--- config.mk ---
export PLATFORM = ihp-sg13g2
export DESIGN_NAME = pipe_skid_flat
export DESIGN_NICKNAME = d
export VERILOG_FILES = /design/src/rtl/pipe_skid_pkg.sv /design/src/rtl/pipe_skid_if.sv /design/src/rtl/pipe_skid_reg.sv /design/src/rtl/pipe_skid.sv /design/src/flat_wrapper.sv
export SDC_FILE = /design/constraint.sdc
export NUM_CORES = 1
export LEC_CHECK = 0
export BUFFER_PORTS_ARGS = -buffer_cell sg13g2_buf_2
export CORE_MARGIN = 25
export CORE_UTILIZATION = 55
export CTS_BUF_LIST = sg13g2_buf_2 sg13g2_buf_4 sg13g2_buf_8
export DETAILED_ROUTE_END_ITERATION = 10
export GPL_ROUTABILITY_DRIVEN = 0
export PLACE_DENSITY = 0.83
export SLEW_MARGIN = 20
export SYNTH_ARGS = -nofsm -noshare
export SYNTH_HDL_FRONTEND = slang
export SYNTH_SLANG_ARGS = --single-unit
--- constraint.sdc ---
create_clock -name i_clk -period 1.2 [get_ports i_clk]
set_input_delay 0.24 -clock i_clk [delete_from_list [all_inputs] [get_ports i_clk]]
set_output_delay 0.24 -clock i_clk [all_outputs]
set_load 0.05 [all_outputs]
--- src/rtl/pipe_skid_pkg.sv ---
// Shared types and constants for the pipe_skid elastic stage.
package pipe_skid_pkg;

    typedef enum logic [1:0] {
        EMPTY = 2'd0,
        BUSY  = 2'd1,
        FULL  = 2'd2
    } state_e;

    localparam int STALL_W = 16;

endpackage

--- src/rtl/pipe_skid_if.sv ---
// Valid/ready handshake bundle: upstream (i_valid/o_ready/i_data) and downstream (o_valid/i_ready/o_data).
interface pipe_skid_if #(
    parameter int p_width = 32
);
    logic               i_valid;
    logic               o_ready;
    logic [p_width-1:0] i_data;
    logic               o_valid;
    logic               i_ready;
    logic [p_width-1:0] o_data;

    modport slave (
        input  i_valid, i_data, i_ready,
        output o_ready, o_valid, o_data
    );

    modport master (
        output i_valid, i_data, i_ready,
        input  o_ready, o_valid, o_data
    );
endinterface

--- src/rtl/pipe_skid_reg.sv ---
// Enable-loaded data register, asynchronously cleared to zero.
module pipe_skid_reg #(
    parameter int p_width = 32
) (
    input  logic               i_clk,
    input  logic               i_rst_n,
    input  logic               i_en,
    input  logic [p_width-1:0] i_d,
    output logic [p_width-1:0] o_q
);
    logic [p_width-1:0] data_q;
    logic [p_width-1:0] data_d;

    always_comb begin
        data_d = data_q;
        if (i_en) data_d = i_d;
    end

    always_ff @(posedge i_clk or negedge i_rst_n) begin
        if (!i_rst_n) data_q <= '0;
        else          data_q <= data_d;
    end

    assign o_q = data_q;
endmodule

--- src/rtl/pipe_skid.sv ---
// Full-throughput skid-buffer pipeline stage (main + skid register).
// Optional saturating stall counter enabled by PIPE_SKID_STALL_COUNT_EN.
module pipe_skid
    import pipe_skid_pkg::*;
#(
    parameter int p_width = 32
) (
    input  logic               i_clk,
    input  logic               i_rst_n,
`ifdef PIPE_SKID_STALL_COUNT_EN
    output logic [STALL_W-1:0] o_stall_count,
`endif
    pipe_skid_if.slave         bus
);
    state_e             state_q, state_d;
    logic               main_en, skid_en, main_from_skid;
    logic [p_width-1:0] main_d, main_q, skid_q;
    logic               up_xfer, dn_xfer;

    // Ready depends on state and reset only, so no comb path from i_ready/i_valid.
    assign bus.o_ready = i_rst_n && (state_q != FULL);
    assign bus.o_valid = (state_q != EMPTY);
    assign bus.o_data  = main_q;

    assign up_xfer = bus.i_valid && bus.o_ready;
    assign dn_xfer = bus.o_valid && bus.i_ready;

    always_comb begin
        state_d        = state_q;
        main_en        = 1'b0;
        skid_en        = 1'b0;
        main_from_skid = 1'b0;
        case (state_q)
            EMPTY: begin
                if (up_xfer) begin
                    main_en = 1'b1;
                    state_d = BUSY;
                end
            end
            BUSY: begin
                if (up_xfer && dn_xfer) begin
                    main_en = 1'b1;
                end else if (up_xfer) begin
                    skid_en = 1'b1;
                    state_d = FULL;
                end else if (dn_xfer) begin
                    state_d = EMPTY;
                end
            end
            FULL: begin
                if (dn_xfer) begin
                    main_en        = 1'b1;
                    main_from_skid = 1'b1;
                    state_d        = BUSY;
                end
            end
            default: state_d = EMPTY;
        endcase
    end

    assign main_d = main_from_skid ? skid_q : bus.i_data;

    always_ff @(posedge i_clk or negedge i_rst_n) begin
        if (!i_rst_n) state_q <= EMPTY;
        else          state_q <= state_d;
    end

    pipe_skid_reg #(.p_width(p_width)) u_main (
        .i_clk   (i_clk),
        .i_rst_n (i_rst_n),
        .i_en    (main_en),
        .i_d     (main_d),
        .o_q     (main_q)
    );

    pipe_skid_reg #(.p_width(p_width)) u_skid (
        .i_clk   (i_clk),
        .i_rst_n (i_rst_n),
        .i_en    (skid_en),
        .i_d     (bus.i_data),
        .o_q     (skid_q)
    );

`ifdef PIPE_SKID_STALL_COUNT_EN
    logic [STALL_W-1:0] stall_q, stall_d;

    always_comb begin
        stall_d = stall_q;
        if (bus.o_valid && !bus.i_ready && (stall_q != '1))
            stall_d = stall_q + 1'b1;
    end

    always_ff @(posedge i_clk or negedge i_rst_n) begin
        if (!i_rst_n) stall_q <= '0;
        else          stall_q <= stall_d;
    end

    assign o_stall_count = stall_q;
`endif
endmodule

--- src/flat_wrapper.sv ---
// flat-port wrapper written by rule: the top's interface ports become plain ports
module pipe_skid_flat import pipe_skid_pkg::*;
#(
    parameter int p_width = 32
)
  (i_clk, i_rst_n, bus_i_valid, bus_i_data, bus_i_ready, bus_o_ready, bus_o_valid, bus_o_data);
  pipe_skid_if #(.p_width(p_width)) bus_i ();
  input  logic i_clk;
  input  logic i_rst_n;
  input wire logic [$bits(bus_i.i_valid)-1:0] bus_i_valid;
  input wire logic [$bits(bus_i.i_data)-1:0] bus_i_data;
  input wire logic [$bits(bus_i.i_ready)-1:0] bus_i_ready;
  output wire logic [$bits(bus_i.o_ready)-1:0] bus_o_ready;
  output wire logic [$bits(bus_i.o_valid)-1:0] bus_o_valid;
  output wire logic [$bits(bus_i.o_data)-1:0] bus_o_data;
  assign bus_i.i_valid = bus_i_valid;
  assign bus_i.i_data = bus_i_data;
  assign bus_i.i_ready = bus_i_ready;
  assign bus_o_ready = bus_i.o_ready;
  assign bus_o_valid = bus_i.o_valid;
  assign bus_o_data = bus_i.o_data;
  pipe_skid #(.p_width(p_width)) u_core (.i_clk(i_clk), .i_rst_n(i_rst_n), .bus(bus_i));
endmodule
# After elaboration in Yosys (flattened, before gate mapping)
# Cells that the tools add are included.
# word_totals
reg_bits	66
word_cells	31
# classes
n_reduce_logical	7
mux	14
n_eq_ne	7
# ops
cell	count
$mux W32	1
$mux W2	5
$mux W1	6
$pmux W2 S3	1
$logic_and A1 B1 Y1	4
$ne A2 B1 Y1 const B	2
$ne A2 B2 Y1 const B	2
$reduce_and A4 Y1	1
$ne A3 B1 Y1 const B	1
$pmux W1 S3	1
$eq A2 B1 Y1 const B	1
$eq A2 B2 Y1 const B	1
$logic_not A2 Y1	1
$reduce_bool A2 Y1	1

# Longest topological paths before layout
# Gate-level depths: netlist of run 1.
# depth
depth_word	6
mapped_depth	6
ltp_nobuf	4

# By module
# From an unflattened synthesis of run 1, not the netlist that was laid out.
# hier_totals
hier_cells	189
area_unflattened_um2	5582.9
# modules_own_cells
module	n_inst	seq_area_each_um2	area_each_um2	cells_each
pipe_skid_reg	2	1567.6	2333.3	68
pipe_skid	1	98.0	916.3	53

# Worst setup path after synthesis of run 1
# OpenSTA, ideal clock, no wires.
# synth_timing
kind	register -> register
start	register u_core.state_q[1]
end	register u_core.u_main.data_q[10], in the netlist u_core.u_main.o_q[10]
synth_period_minus_slack_ns	1.159
required_time_ns	1.077
path_stages_with_launch	6
arrival_time_ns	1.035
setup_slack_ns	0.041
n_path_buf	1
path_cell_list	dfrbpq_1 or2_1 o21ai_1 a21oi_2 buf_8 mux2_1
# synth_between
elab_cells_between_ends	15
classes_between	3 x eq/ne; 6 x mux; 6 x reduce/logical
# synth_rtl
item	line_no	rtl
from (decl)	pipe_skid.sv:15	state_e state_q, state_d;
from (signal assigned)	pipe_skid.sv:65	else state_q <= state_d;
$reduce_bool A2 Y1 *	pipe_skid.sv:22	assign bus.o_valid = (state_q != EMPTY);
net bus_o_valid	flat_wrapper.sv:14	output wire logic [$bits(bus_i.o_valid)-1:0] bus_o_valid;
$logic_and A1 B1 Y1 *	pipe_skid.sv:26	assign dn_xfer = bus.o_valid && bus.i_ready;
$logic_and A1 B1 Y1 / $mux W1 (equally long branches)	pipe_skid.sv:41, pipe_skid.sv:51	
$mux W1, on equally long branches	pipe_skid.sv:41, pipe_skid.sv:33	
$pmux W1 S3 / $mux W32 (equally long branches)	pipe_skid.sv:33, pipe_skid.sv:61	
to (signal assigned)	pipe_skid_reg.sv:21	else data_q <= data_d;
to (decl)	pipe_skid_reg.sv:11	logic [p_width-1:0] data_q;
# Mark *: on every way through the listed nets, which the timed path passes. The rest lies on a longest branch.
# A chain may end at the register's enable or synchronous reset.

# Final worst setup path of run 1
# layout_timing
start	register u_core.state_q[1]
end	output bus_o_ready
# layout_between
elab_chain_len	2
# layout_lines
item	line_no	rtl
$ne A2 B2 Y1	pipe_skid.sv:21	assign bus.o_ready = i_rst_n && (state_q != FULL);
$logic_and A1 B1 Y1	pipe_skid.sv:21	
to (decl)	flat_wrapper.sv:13	output wire logic [$bits(bus_i.o_ready)-1:0] bus_o_ready;
# No other way between the ends.

==> results of run 1 <==
-- registers in the layout (all words and copies together), names as in the netlist --
name and cells:
u_core.u_skid.o_q 32, u_core.state_q 2, u_core.u_main.o_q 32
-- cell type report --
class | count | area share (%)
Clock buffer | 17 | 5.954
Clock inverter | 14 | 1.158
Multi-Input combinational cell | 111 | 28.89
Inverter | 1 | 0.08269
Sequential cell | 66 | 49.15
Timing Repair Buffer | 100 | 14.77
-- layout by cell type, fill, tap and decap left out, drive strengths merged --
cell    instances
a21oi           3
buf           117
dfrbpq         66
inv            15
mux2           96
nand2           1
nand3           1
nand3b          2
nor2            2
nor2b           2
nor4            1
o21ai           1
or2             2
-- per-layer routing --
layer / vias to the layer above / global-route usage [%] / wire length [um]
Metal5: - / 0 / 0
Metal2: 793 / 15.39 / 5263
Metal4: 0 / 0.06289 / 44
Metal1: 963 / - / -
Metal3: 14 / 9.345 / 3980
-- synth_stat cells --
| cell | n | area share, % |
|---|---|---|
| sg13g2_a21oi_1 | 2 | 0.34 |
| sg13g2_o21ai_1 | 1 | 0.17 |
| sg13g2_nor4_2 | 1 | 0.41 |
| sg13g2_a21oi_2 | 1 | 0.27 |
| sg13g2_nand3_1 | 1 | 0.17 |
| sg13g2_inv_1 | 1 | 0.10 |
| sg13g2_or2_1 | 2 | 0.34 |
| sg13g2_buf_8 | 7 | 3.1 |
| sg13g2_nor2_1 | 2 | 0.27 |
| sg13g2_dfrbpq_1 | 66 | 61 |
| sg13g2_nand3b_1 | 2 | 0.48 |
| sg13g2_buf_2 | 3 | 0.51 |
| sg13g2_nand2_2 | 1 | 0.20 |
| sg13g2_nor2b_1 | 2 | 0.34 |
| sg13g2_mux2_1 | 96 | 33 |
-- report_power, final --
group	internal (mW)	total (mW)	switching, mW
Sequential	3.91	4.15	0.238
Combinational	0.638	1.45	0.812
Clock	1.04	1.65	0.611
-- through the flow --
stage               hold slack [ns]  power [mW]  TNS (ns)
floorplan                    0.2959       5.155         0
global placement             0.3080       5.595         0
detailed placement           0.3094       5.647  -0.03368
CTS                         0.05650       7.303         0
global route                0.05335       7.544         0
finish                      0.06708       7.245         0
-- logic make-up (layout without fill, tap and decap cells) --
| family | count (synthesis) | in the layout | synth area share (%) |
|---|---|---|---|
| buffers and inverters | 11 | 132 | 3.709 |
| AOI/OAI and AO/OA | 4 | 4 | 0.7826 |
| DFF | 66 | 66 | 60.63 |
| and+or+nand+nor | 11 | 11 | 2.212 |
| muxes | 96 | 96 | 32.66 |
-- worst max path at each step --
stage | from | end | slack (ns) | depth (start not counted)
2_1_floorplan | u_core.state_q[1]$_DFFE_PN0P_ | u_core.u_main.o_q[10]$_DFFE_PN0P_ | 0.04 | 5
3_3_place_gp | bus_i_ready | u_core.u_main.o_q[9]$_DFFE_PN0P_ | 0.02 | 6
3_5_place_dp | bus_i_ready | u_core.u_main.o_q[28]$_DFFE_PN0P_ | -0.01 | 6
4_1_cts | u_core.state_q[1]$_DFFE_PN0P_ | bus_o_ready | 0.01 | 3
5_1_grt | u_core.state_q[1]$_DFFE_PN0P_ | bus_o_ready | 0.02 | 3
6_report | u_core.state_q[1]$_DFFE_PN0P_ | bus_o_ready | 0.08 | 3
==> results.md, run 1 <==
- 4 — number of H-tree branching levels
- 0 — count of hold buffers inserted by post-cts repair
- 0.2273 ns — actual transition at the worst max-transition pin
- 0.006583 sq mm — final std cell area, no fill
- 0 — well tap count
- 2 — Hold Path Depth
- 0 — final number of hold-violating endpoints
- flip-flops — cell family with the largest share of critical-path delay
- 379 — fillers
- 0.009253 sq mm — Std-Cell Core Area
- sg13g2_nor2b_1 — most used cell along the critical path
- 0.33 ns — clock latency of the later-clocked register in the worst-skew pair
- 0.22 ns — delay of the slowest cell on the worst path
- 69 — buffers added on ports
- u_core.state_q[1]$_DFFE_PN0P_ — worst min-delay path endpoint
- 1 — max-fanout violation count
- 0.006109 sq mm — Post-Place Cell Area
- 23.44% — post-synthesis to final-layout area growth
- 0 — Diodes inserted
- register — CP startpoint kind
- sg13g2_dfrbpq_2 — Slowest-stage cell, CP
- 71.14% — Final Core Density
- 5 — path depth of the worst reg2reg path
- 333 — final net count
- u_core.state_q[0]$_DFFE_PN0P_ — Reg-to-Reg Start
- 0.02204 sq mm — die area
- 4 — first-pass iteration count of the detailed router
- 66 — number of sinks on the clock net
- 1770 — number of vias in the routed layout
- 1 — Synth warnings
- 0.005333 sq mm — synthesized cell area
- 7.235 mV — Worst VDD drop
- 7492 um — post-detailed-placement half-perimeter wirelength
- 93.59% — period utilisation layout
- 102 — number of DRC markers in iteration 0
- 1 — number of buffer and inverter instances along the worst setup path
- 90.94% — headroom to the max-slew limit
- 188 — gate count of the mapped netlist
- 0 — Max-cap violations
- 0.003235 sq mm — flip-flop and latch area
- 224 — number of nets produced by synthesis
- 6 — maximum fanout along the worst path
- 1.123 ns — Min Clock Period, post-route
- 17 — pin count of the biggest net entering global routing
- nor2b_1, nor2b_1, buf_2 — Cell Chain, Critical Path
- 0 — setup repair bufs after CTS
- 15 — count of different cell masters after synthesis
- 0 — DRC violations left
- 148.5 um — die extent in x
- 6.024% — GRT Overall Usage
- bus_i_ready — hold_sp
- 25 — number of placement rows
- 0 — count of instances resized after the clock tree is built
- 14210 um — global-route wire length before repair
- done — clock tree from TritonCTS
- 5.728 — Avg Vias per Cell
- 17 — CTS buffer count
- 66 — post-synthesis register bit count
- 0.88 ns — signal arrival time at the worst endpoint
- 57.63% — starting density of the core
- 890.4 MHz — Peak Freq
- 0 — final max-slew violation count
- 0.003280 ns — setup clock skew after layout
- in -> reg — Worst Hold Class
- 0.03 ns — CTS clock-pin slew for the worst setup and hold paths
- 0 — Setup-failing EPs final
- 0.07696 ns — worst setup margin
- -0.01290 ns — worst-case setup slack after placement
- 0 — global route overflow
- 278 — Placed Cells incl. Taps
- 0 — post-route ant nets
- 0.96 ns — required arrival time at the worst endpoint
- u_core.u_main.o_q[1]$_DFFE_PN0P_ — endpoint of the worst register-to-register path
- 9288 um — Post-Route WL
- 0 — number of antenna violations at the first check in global routing
- finished, violations left — run status
- 70 — Top Ports
- false — RSZ-0062 raised after global routing
- 28.36 sq um — average instance area after synthesis
- 30.06 um — WL/cell
- 0.001901 sq mm — combined area of the multi-input logic cells
- 148.5 um — Die Ht
- fanout limit — violations in the final reports
- 35.28% — fraction of layout instances using a drive strength above 1
- 1101 mW/mm^2 — power density of the placed cells
- 2 — deepest clock path buffer count
- 309 — final cell count without fillers
- 60.63% — sequential area share after synthesis
- primary output — Worst setup EP type
- reg -> out — CP Class
- 226.1 nW — Leakage
- 2026 — number of global-route vias before repair
- sg13g2_buf_4 — buffer type at the clock tree root
- 0.10 ns — reg2reg setup slack
No activity file was read; power rests on OpenSTA's default activity.
==> run 2: changes to the inputs <==
--- a/config.mk
+++ b/config.mk
@@ -12,6 +12,7 @@
 export DETAILED_ROUTE_END_ITERATION = 10
 export GPL_ROUTABILITY_DRIVEN = 0
 export PLACE_DENSITY = 0.83
+export SETUP_SLACK_MARGIN = 0.5
 export SLEW_MARGIN = 20
 export SYNTH_ARGS = -nofsm -noshare
 export SYNTH_HDL_FRONTEND = slang
==> constraint.sdc (replaced) <==
create_clock -name i_clk -period 1.2 [get_ports i_clk]
set_input_delay 0.24 -clock i_clk [delete_from_list [all_inputs] [get_ports i_clk]]
set_output_delay 0.24 -clock i_clk [all_outputs]
set_load 0.02 [all_outputs]
==> results.md, run 2 (synthesis results as in run 1) <==
- 0 ns — total negative setup slack, unchanged
- 21.8% — proportion of power drawn by the clock network, was 22.7%
- u_core.u_main.o_q[19]$_DFFE_PN0P_ — critical path endpoint, was bus_o_ready
- 4 — first-pass iteration count of the detailed router, unchanged
- finished, violations left — run status, unchanged
- 0.22 ns — delay of the slowest cell on the worst path, about the same
- 93.17% — period utilisation layout, was 93.59%
- 991.3 mW/mm^2 — power density of the placed cells, was 1101 mW/mm^2
- 17 — pin count of the biggest net entering global routing, unchanged
- true — RSZ-0062 raised after global routing, was false
- 0.1845 ns — actual transition at the worst max-transition pin, was 0.2273 ns
- 0 — final max-slew violation count, unchanged
- 0 — post-route ant nets, unchanged
- buf_8, nand3b_1, buf_4, buf_8, buf_16, mux2_1, mux2_1 — Cell Chain, Critical Path, was nor2b_1, nor2b_1, buf_2
- u_core.state_q[1]$_DFFE_PN0P_ — Reg-to-Reg Start, was u_core.state_q[0]$_DFFE_PN0P_
- 19.22% — global routing Metal2 resource utilization, was 15.39%
- 5.831 — Avg Vias per Cell, was 5.728
- u_core.state_q[1]$_DFFE_PN0P_ — launching element of the worst setup path, unchanged
- 10.55% — fraction of Metal3 tracks used by global routing, was 9.345%
- 4 — number of H-tree branching levels, unchanged
- 96 x sg13g2_mux2_1, 56 x sg13g2_buf_8, 49 x sg13g2_buf_2 — most frequent cells in the layout, was 96 x sg13g2_mux2_1, 82 x sg13g2_buf_2, 65 x sg13g2_dfrbpq_1
- 44.41% — fraction of layout instances using a drive strength above 1, was 35.28%
- done — clock tree from TritonCTS, unchanged
- 19.87% — fraction of power spent switching nets, was 22.93%
- 148.5 um — die extent in x, unchanged
- 22.8% — combinational share of power, was 20.0%
- 69 — buffers added on ports, unchanged
- 1 — max-fanout violation count, unchanged
- 349 — final cell count without fillers, was 309
- 148.5 um — Die Ht, unchanged
- 0 — global route overflow, unchanged
- 17130 um — global-route wire length before repair, was 14210 um
- 25 — number of placement rows, unchanged
- 6 — maximum fanout along the worst path, unchanged
- 0 — final number of hold-violating endpoints, unchanged
- 0.002277 ns — setup clock skew after layout, was 0.003280 ns
- register — Worst setup EP type, was primary output
- sg13g2_mux2_1 — leading cell type in the layout, fill and taps excluded, unchanged
- fanout limit — violations in the final reports, unchanged
- 278 — Placed Cells incl. Taps, unchanged
- 57.63% — starting density of the core, unchanged
- reg -> reg — CP Class, was reg -> out
- Metal2 — Top Usage Layer GRT, unchanged
- 2 — deepest clock path buffer count, unchanged
- 0 — Diodes inserted, unchanged
- 1.40 ns — required arrival time at the worst endpoint, was 0.96 ns
- 7.724 mW — power consumption, was 7.245 mW
- 1.535 mW — switching power of the nets, was 1.661 mW
- 11480 um — Post-Route WL, was 9288 um
- 7.276% — GRT Overall Usage, was 6.024%
- 190.2 nW — Leakage, was 226.1 nW
- 92.64% — headroom to the max-slew limit, was 90.94%
- 0 — Setup-failing EPs final, unchanged
- 70 — Top Ports, unchanged
- 7.407 mV — Worst VDD drop, was 7.235 mV
- 2035 — number of vias in the routed layout, was 1770
- 0 — Max-cap violations, unchanged
- register — CP startpoint kind, unchanged
- 894.4 MHz — Peak Freq, was 890.4 MHz
- 0.03 ns — CTS clock-pin slew for the worst setup and hold paths, about the same
- 1.118 ns — Min Clock Period, post-route, was 1.123 ns
- u_core.u_main.o_q[19]$_DFFE_PN0P_ — endpoint of the worst register-to-register path, was u_core.u_main.o_q[1]$_DFFE_PN0P_
- 0.009253 sq mm — Std-Cell Core Area, unchanged
- 7251 um — post-detailed-placement half-perimeter wirelength, was 7492 um
- 17 — CTS buffer count, unchanged
- 32.89 um — WL/cell, was 30.06 um
- 119 — number of DRC markers in iteration 0, was 102
- 2268 — number of global-route vias before repair, was 2026
- sg13g2_dfrbpq_2 — Slowest-stage cell, CP, unchanged
- 66 — number of sinks on the clock net, unchanged
- 6.189 mW — Pint, was 5.584 mW
- 0 — number of antenna violations at the first check in global routing, unchanged
- 46.10% — post-synthesis to final-layout area growth, was 23.44%
- in -> reg — Worst Hold Class, unchanged
- 0 — DRC violations left, unchanged
- 7 — path depth of the worst reg2reg path, was 5
- 55.5% — share of power burned in registers, was 57.2%
- 0.08 ns — reg2reg setup slack, was 0.10 ns
- 1.32 ns — signal arrival time at the worst endpoint, was 0.88 ns
- 0.3983% — Metal4 routing resource usage after global routing, was 0.06289%
- 373 — final net count, was 333
- 0.02204 sq mm — die area, unchanged
- 0.33 ns — clock latency of the later-clocked register in the worst-skew pair, about the same
- 0 — well tap count, unchanged
- sg13g2_buf_4 — buffer type at the clock tree root, unchanged
[run 2: worst max-delay path, delay by kind of cell (launching register included)]
family / cells / cell delay (ns)
AND/OR/NAND/NOR: 1 / 0.14
buffers and inverters: 4 / 0.38
flip-flops: 1 / 0.22
multiplexers: 2 / 0.26
[run 2: stage by stage]
stage	util, %	worst slack, ns	area (sq um)	hold slack (ns)
after floorplan	-	0.1611	5336	0.2958
after global placement	66.20	0.05917	6125	0.3080
after detailed placement	66.20	0.02682	6125	0.3089
after CTS	82.82	0.1348	7664	0.07936
after global routing	84.20	0.03801	7791	0.08084
final	84.20	0.08199	7791	0.1091
[run 2: how the worst min path moves through the flow]
stage	startpoint	end	slack, ns	cells past startpoint
4_1_cts	bus_i_ready	u_core.state_q[1]$_DFFE_PN0P_	0.08	2
3_5_place_dp	u_core.u_main.o_q[26]$_DFFE_PN0P_	u_core.u_main.o_q[26]$_DFFE_PN0P_	0.31	1
6_report	bus_i_ready	u_core.state_q[1]$_DFFE_PN0P_	0.11	2
5_1_grt	bus_i_data[4]	u_core.u_skid.o_q[4]$_DFFE_PN0P_	0.08	2
3_3_place_gp	u_core.u_main.o_q[6]$_DFFE_PN0P_	u_core.u_main.o_q[6]$_DFFE_PN0P_	0.31	1
2_1_floorplan	bus_i_ready	u_core.state_q[1]$_DFFE_PN0P_	0.30	1
[run 2: layout make-up]
cell class / instances / area, sq um
inverters: 1 / 7.258
clock inverters: 14 / 76.20
flip-flops and latches: 66 / 3291
multi-input cells: 111 / 1909
repair buffers: 140 / 2116
clock buffers: 17 / 391.9
fillers: 258 / 1462
[run 2: metal layers]
metal	routed length (um)	part of all wire, %	vias up
Metal1	-	-	1038
Metal2	6703	58	953
Metal3	4452	39	44
Metal4	322	2.8	0
Metal5	0	0	-
[run 2: power groups by stage]
stage               clock network, mW  registers, mW  logic [mW]
floorplan                           0           4.28       0.545
global placement                    0           4.16        1.11
detailed placement                  0           4.17        1.14
CTS                              1.68           4.26        1.69
global route                     1.81           4.34        1.87
finish                           1.68           4.28        1.76
[run 2: repair_timing]
item	in CTS	in global routing
hold buffers	0	0
pin swaps	1	0
resized for setup	98	7
setup buffers	28	12
endpoints found under the setup margin	126	131
hold endpoints to repair	0	0
==> run 3: changes to the inputs <==
--- a/config.mk
+++ b/config.mk
@@ -7,13 +7,14 @@
 export LEC_CHECK = 0
 export BUFFER_PORTS_ARGS = -buffer_cell sg13g2_buf_2
 export CORE_MARGIN = 25
-export CORE_UTILIZATION = 55
+export CORE_UTILIZATION = 56
 export CTS_BUF_LIST = sg13g2_buf_2 sg13g2_buf_4 sg13g2_buf_8
 export DETAILED_ROUTE_END_ITERATION = 10
 export GPL_ROUTABILITY_DRIVEN = 0
-export PLACE_DENSITY = 0.83
+export PLACE_DENSITY = 0.8
 export SETUP_SLACK_MARGIN = 0.5
 export SLEW_MARGIN = 20
 export SYNTH_ARGS = -nofsm -noshare
 export SYNTH_HDL_FRONTEND = slang
+export SYNTH_HIERARCHICAL = 1
 export SYNTH_SLANG_ARGS = --single-unit
==> results.md, run 3 <==
- true — RSZ-0062 raised after global routing, unchanged
- finished, violations left — run status, unchanged
- sg13g2_dfrbpq_1 58%, sg13g2_mux2_1 30%, sg13g2_buf_16 6.5%, sg13g2_mux2_2 1.4%, sg13g2_buf_8 1.3% — largest cells by area after synthesis, was sg13g2_dfrbpq_1 61%, sg13g2_mux2_1 33%, sg13g2_buf_8 3.1%, sg13g2_buf_2 0.51%, sg13g2_nand3b_1 0.48%
- 1.27 ns — signal arrival time at the worst endpoint, was 1.32 ns
- 947.2 MHz — Peak Freq, was 894.4 MHz
- 5.725 — Avg Vias per Cell, was 5.831
- 0.002672 ns — setup clock skew after layout, was 0.002277 ns
- 4 — number of H-tree branching levels, unchanged
- sg13g2_dfrbpq_1 — predominant post-synthesis flop cell, unchanged
- 0.2362 ns — actual transition at the worst max-transition pin, was 0.1845 ns
- 45.27% — fraction of layout instances using a drive strength above 1, was 44.41%
- 41.66% — post-synthesis to final-layout area growth, was 46.10%
- 0 — DRC violations left, unchanged
- 0.007909 sq mm — final std cell area, no fill, was 0.007791 sq mm
- 66 — post-synthesis register bit count, unchanged
- in -> reg — Worst Hold Class, unchanged
- 0 — final number of hold-violating endpoints, unchanged
- sg13g2_mux2_1 — most numerous cell in the Yosys netlist, unchanged
- 2211 — number of global-route vias before repair, was 2268
- sg13g2_mux2_1 — leading cell type in the layout, fill and taps excluded, unchanged
- 373 — final net count, unchanged
- -0.01613 ns — worst-case setup slack after placement, was 0.02682 ns
- 80.99% — Final Core Density, was 84.20%
- 0.1442 ns — worst setup margin, was 0.08199 ns
- 90.58% — headroom to the max-slew limit, was 92.64%
- or2_1, o21ai_1, a21o_2, buf_8, buf_16, mux2_1 — Cell Chain, Critical Path, was buf_8, nand3b_1, buf_4, buf_8, buf_16, mux2_1, mux2_1
- 1998 — number of vias in the routed layout, was 2035
- 1.056 ns — Min Clock Period, post-route, was 1.118 ns
- 9.069 mV — Worst VDD drop, was 7.407 mV
- 149.8 um — die extent in x, was 148.5 um
- 0 — global route overflow, unchanged
- 6 — Synth warnings, was 1
- 0.02245 sq mm — die area, was 0.02204 sq mm
- 1.41 ns — required arrival time at the worst endpoint, was 1.40 ns
- 349 — final cell count without fillers, unchanged
- sg13g2_buf_4 — buffer type at the clock tree root, unchanged
- reg -> reg — CP Class, unchanged
- register — Worst setup EP type, unchanged
- 54 um — Metal4 WL, was 322 um
- 2 — Hold Path Depth, unchanged
- 4 — first-pass iteration count of the detailed router, unchanged
- 2 — deepest clock path buffer count, unchanged
- 57.17% — starting density of the core, was 57.63%
- 17 — CTS buffer count, unchanged
- 149.8 um — Die Ht, was 148.5 um
- 31.51 um — WL/cell, was 32.89 um
- 6 — path depth of the worst reg2reg path, was 7
- done — clock tree from TritonCTS, unchanged
- 16240 um — global-route wire length before repair, was 17130 um
- 7542 um — post-detailed-placement half-perimeter wirelength, was 7251 um
- 225 — number of nets produced by synthesis, was 224
- 6.852% — GRT Overall Usage, was 7.276%
- 0 — Diodes inserted, unchanged
- 11000 um — Post-Route WL, was 11480 um
- 0.006211 sq mm — Post-Place Cell Area, was 0.006125 sq mm
- 57.91% — area share of the leading cell type in the synthesized netlist, was 60.63%
- 87.98% — period utilisation layout, was 93.17%
- sg13g2_dfrbpq_1 — most area-hungry cell type in the Yosys netlist, unchanged
- 8 — maximum fanout along the worst path, was 6
- 0.03 ns — CTS clock-pin slew for the worst setup and hold paths, about the same
- 0.005583 sq mm — synthesized cell area, was 0.005333 sq mm
- 70 — Top Ports, unchanged
- 0 — count of hold buffers inserted by post-cts repair, unchanged
- 316 — fillers, was 258
- 0 — Setup-failing EPs final, unchanged
- 66 — number of sinks on the clock net, unchanged
- 29.54 sq um — average instance area after synthesis, was 28.36 sq um
- 116 — number of DRC markers in iteration 0, was 119
- 0.009765 sq mm — Std-Cell Core Area, was 0.009253 sq mm
- fanout limit — violations in the final reports, unchanged
- register — CP startpoint kind, unchanged
- 1 — max-fanout violation count, unchanged
- 0.20 ns — delay of the slowest cell on the worst path, was 0.22 ns
- Metal5 — highest metal used, was Metal4
- 26 — number of placement rows, was 25
- sg13g2_dfrbpq_2 — Slowest-stage cell, CP, unchanged
- 995.7 mW/mm^2 — power density of the placed cells, was 991.3 mW/mm^2
- 0.003293 sq mm — flip-flop and latch area, was 0.003291 sq mm
- 17 — pin count of the biggest net entering global routing, unchanged
- 4583 um — sum of Metal3 wire segment lengths after detailed routing, was 4452 um
- 17 — count of different cell masters after synthesis, was 15
- 0 — well tap count, unchanged
- 0 — final max-slew violation count, unchanged
- 0 — post-route ant nets, unchanged
- 0.33 ns — clock latency of the later-clocked register in the worst-skew pair, about the same
- 189 — gate count of the mapped netlist, was 188
- 93 x sg13g2_mux2_1, 56 x sg13g2_buf_8, 45 x sg13g2_buf_2 — most frequent cells in the layout, was 96 x sg13g2_mux2_1, 56 x sg13g2_buf_8, 49 x sg13g2_buf_2
- 215.9 nW — Leakage, was 190.2 nW
- 280 — Placed Cells incl. Taps, was 278
- 0.001903 sq mm — combined area of the multi-input logic cells, was 0.001909 sq mm
- 57.91% — sequential area share after synthesis, was 60.63%
- 93 x sg13g2_mux2_1, 66 x sg13g2_dfrbpq_1, 8 x sg13g2_buf_16, 4 x sg13g2_mux2_2, 3 x sg13g2_buf_8 — most instantiated cells after synthesis, was 96 x sg13g2_mux2_1, 66 x sg13g2_dfrbpq_1, 7 x sg13g2_buf_8, 3 x sg13g2_buf_2
- 69 — buffers added on ports, unchanged
- 0 — number of antenna violations at the first check in global routing, unchanged
- 0 — Max-cap violations, unchanged
- 6352 um — routed length on Metal2, was 6703 um
[run 3: final cells by class]
class	count	area share [%]
clock inverter	14	0.9635
sequential	66	41.64
clock buffer	17	4.955
inverter	1	0.09176
timing repair buffer	141	28.29
multi-input combinational	110	24.07
[run 3: cells by family (layout without fill, tap and decap cells)]
group / Yosys count / count (layout) / synth area share, %
mux: 97 / 97 / 31.65
flops: 66 / 66 / 57.91
buf+inv: 13 / 173 / 8.125
simple gates: 10 / 10 / 1.690
compound gates: 3 / 3 / 0.6175
[run 3: per-layer routing]
layer / vias to the layer above / global-route usage [%]
Metal2: 935 / 17.56
Metal3: 22 / 10.64
Metal1: 1039 / -
Metal5: - / 0
Metal4: 2 / 0
[run 3: what timing repair did]
| item | CTS | global route |
|---|---|---|
| pin swaps | 4 | 3 |
| cloned | 0 | 0 |
| gates resized for setup | 87 | 19 |
| setup buffers | 21 | 17 |
| endpoints found under the setup margin | 140 | 124 |
[run 3: report_power, final]
group	internal, mW	switching, mW	total [mW]
combinational	1.27	0.597	1.86
clock	1.04	0.643	1.68
sequential	4.02	0.311	4.33
[run 3: worst max-delay path: cells and delay by family (launching register included)]
kind | cells | cell delay (ns)
flip-flops | 1 | 0.20
AND/OR/NAND/NOR | 1 | 0.12
AO/OA/AOI/OAI | 2 | 0.27
multiplexers | 1 | 0.16
buffers and inverters | 2 | 0.18
[run 3: worst paths after layout]
path / from / endpoint / slack (ns)
min in group asynchronous: i_rst_n / u_core/u_skid/o_q[9]$_DFFE_PN0P_ / 0.24
max in group asynchronous: i_rst_n / u_core/u_skid/o_q[31]$_DFFE_PN0P_ / 0.53
max: u_core/state_q[1]$_DFFE_PN0P_ / u_core/u_main/o_q[16]$_DFFE_PN0P_ / 0.14
max reg2reg: u_core/state_q[1]$_DFFE_PN0P_ / u_core/u_main/o_q[16]$_DFFE_PN0P_ / 0.14
min reg2reg: u_core/u_skid/o_q[11]$_DFFE_PN0P_ / u_core/u_skid/o_q[11]$_DFFE_PN0P_ / 0.32
min: bus_i_data[10] / u_core/u_skid/o_q[10]$_DFFE_PN0P_ / 0.11
[run 3: stage by stage]
| stage | power [mW] | hold WS (ns) | TNS, ns |
|---|---|---|---|
| 6_report | 7.875 | 0.1101 | 0 |
| 3_5_place_dp | 5.445 | 0.3084 | -0.06078 |
| 3_3_place_gp | 5.409 | 0.3076 | 0 |
| 5_1_grt | 8.179 | 0.08114 | 0 |
| 4_1_cts | 7.779 | 0.09355 | 0 |
| 2_1_floorplan | 4.973 | 0.2986 | 0 |
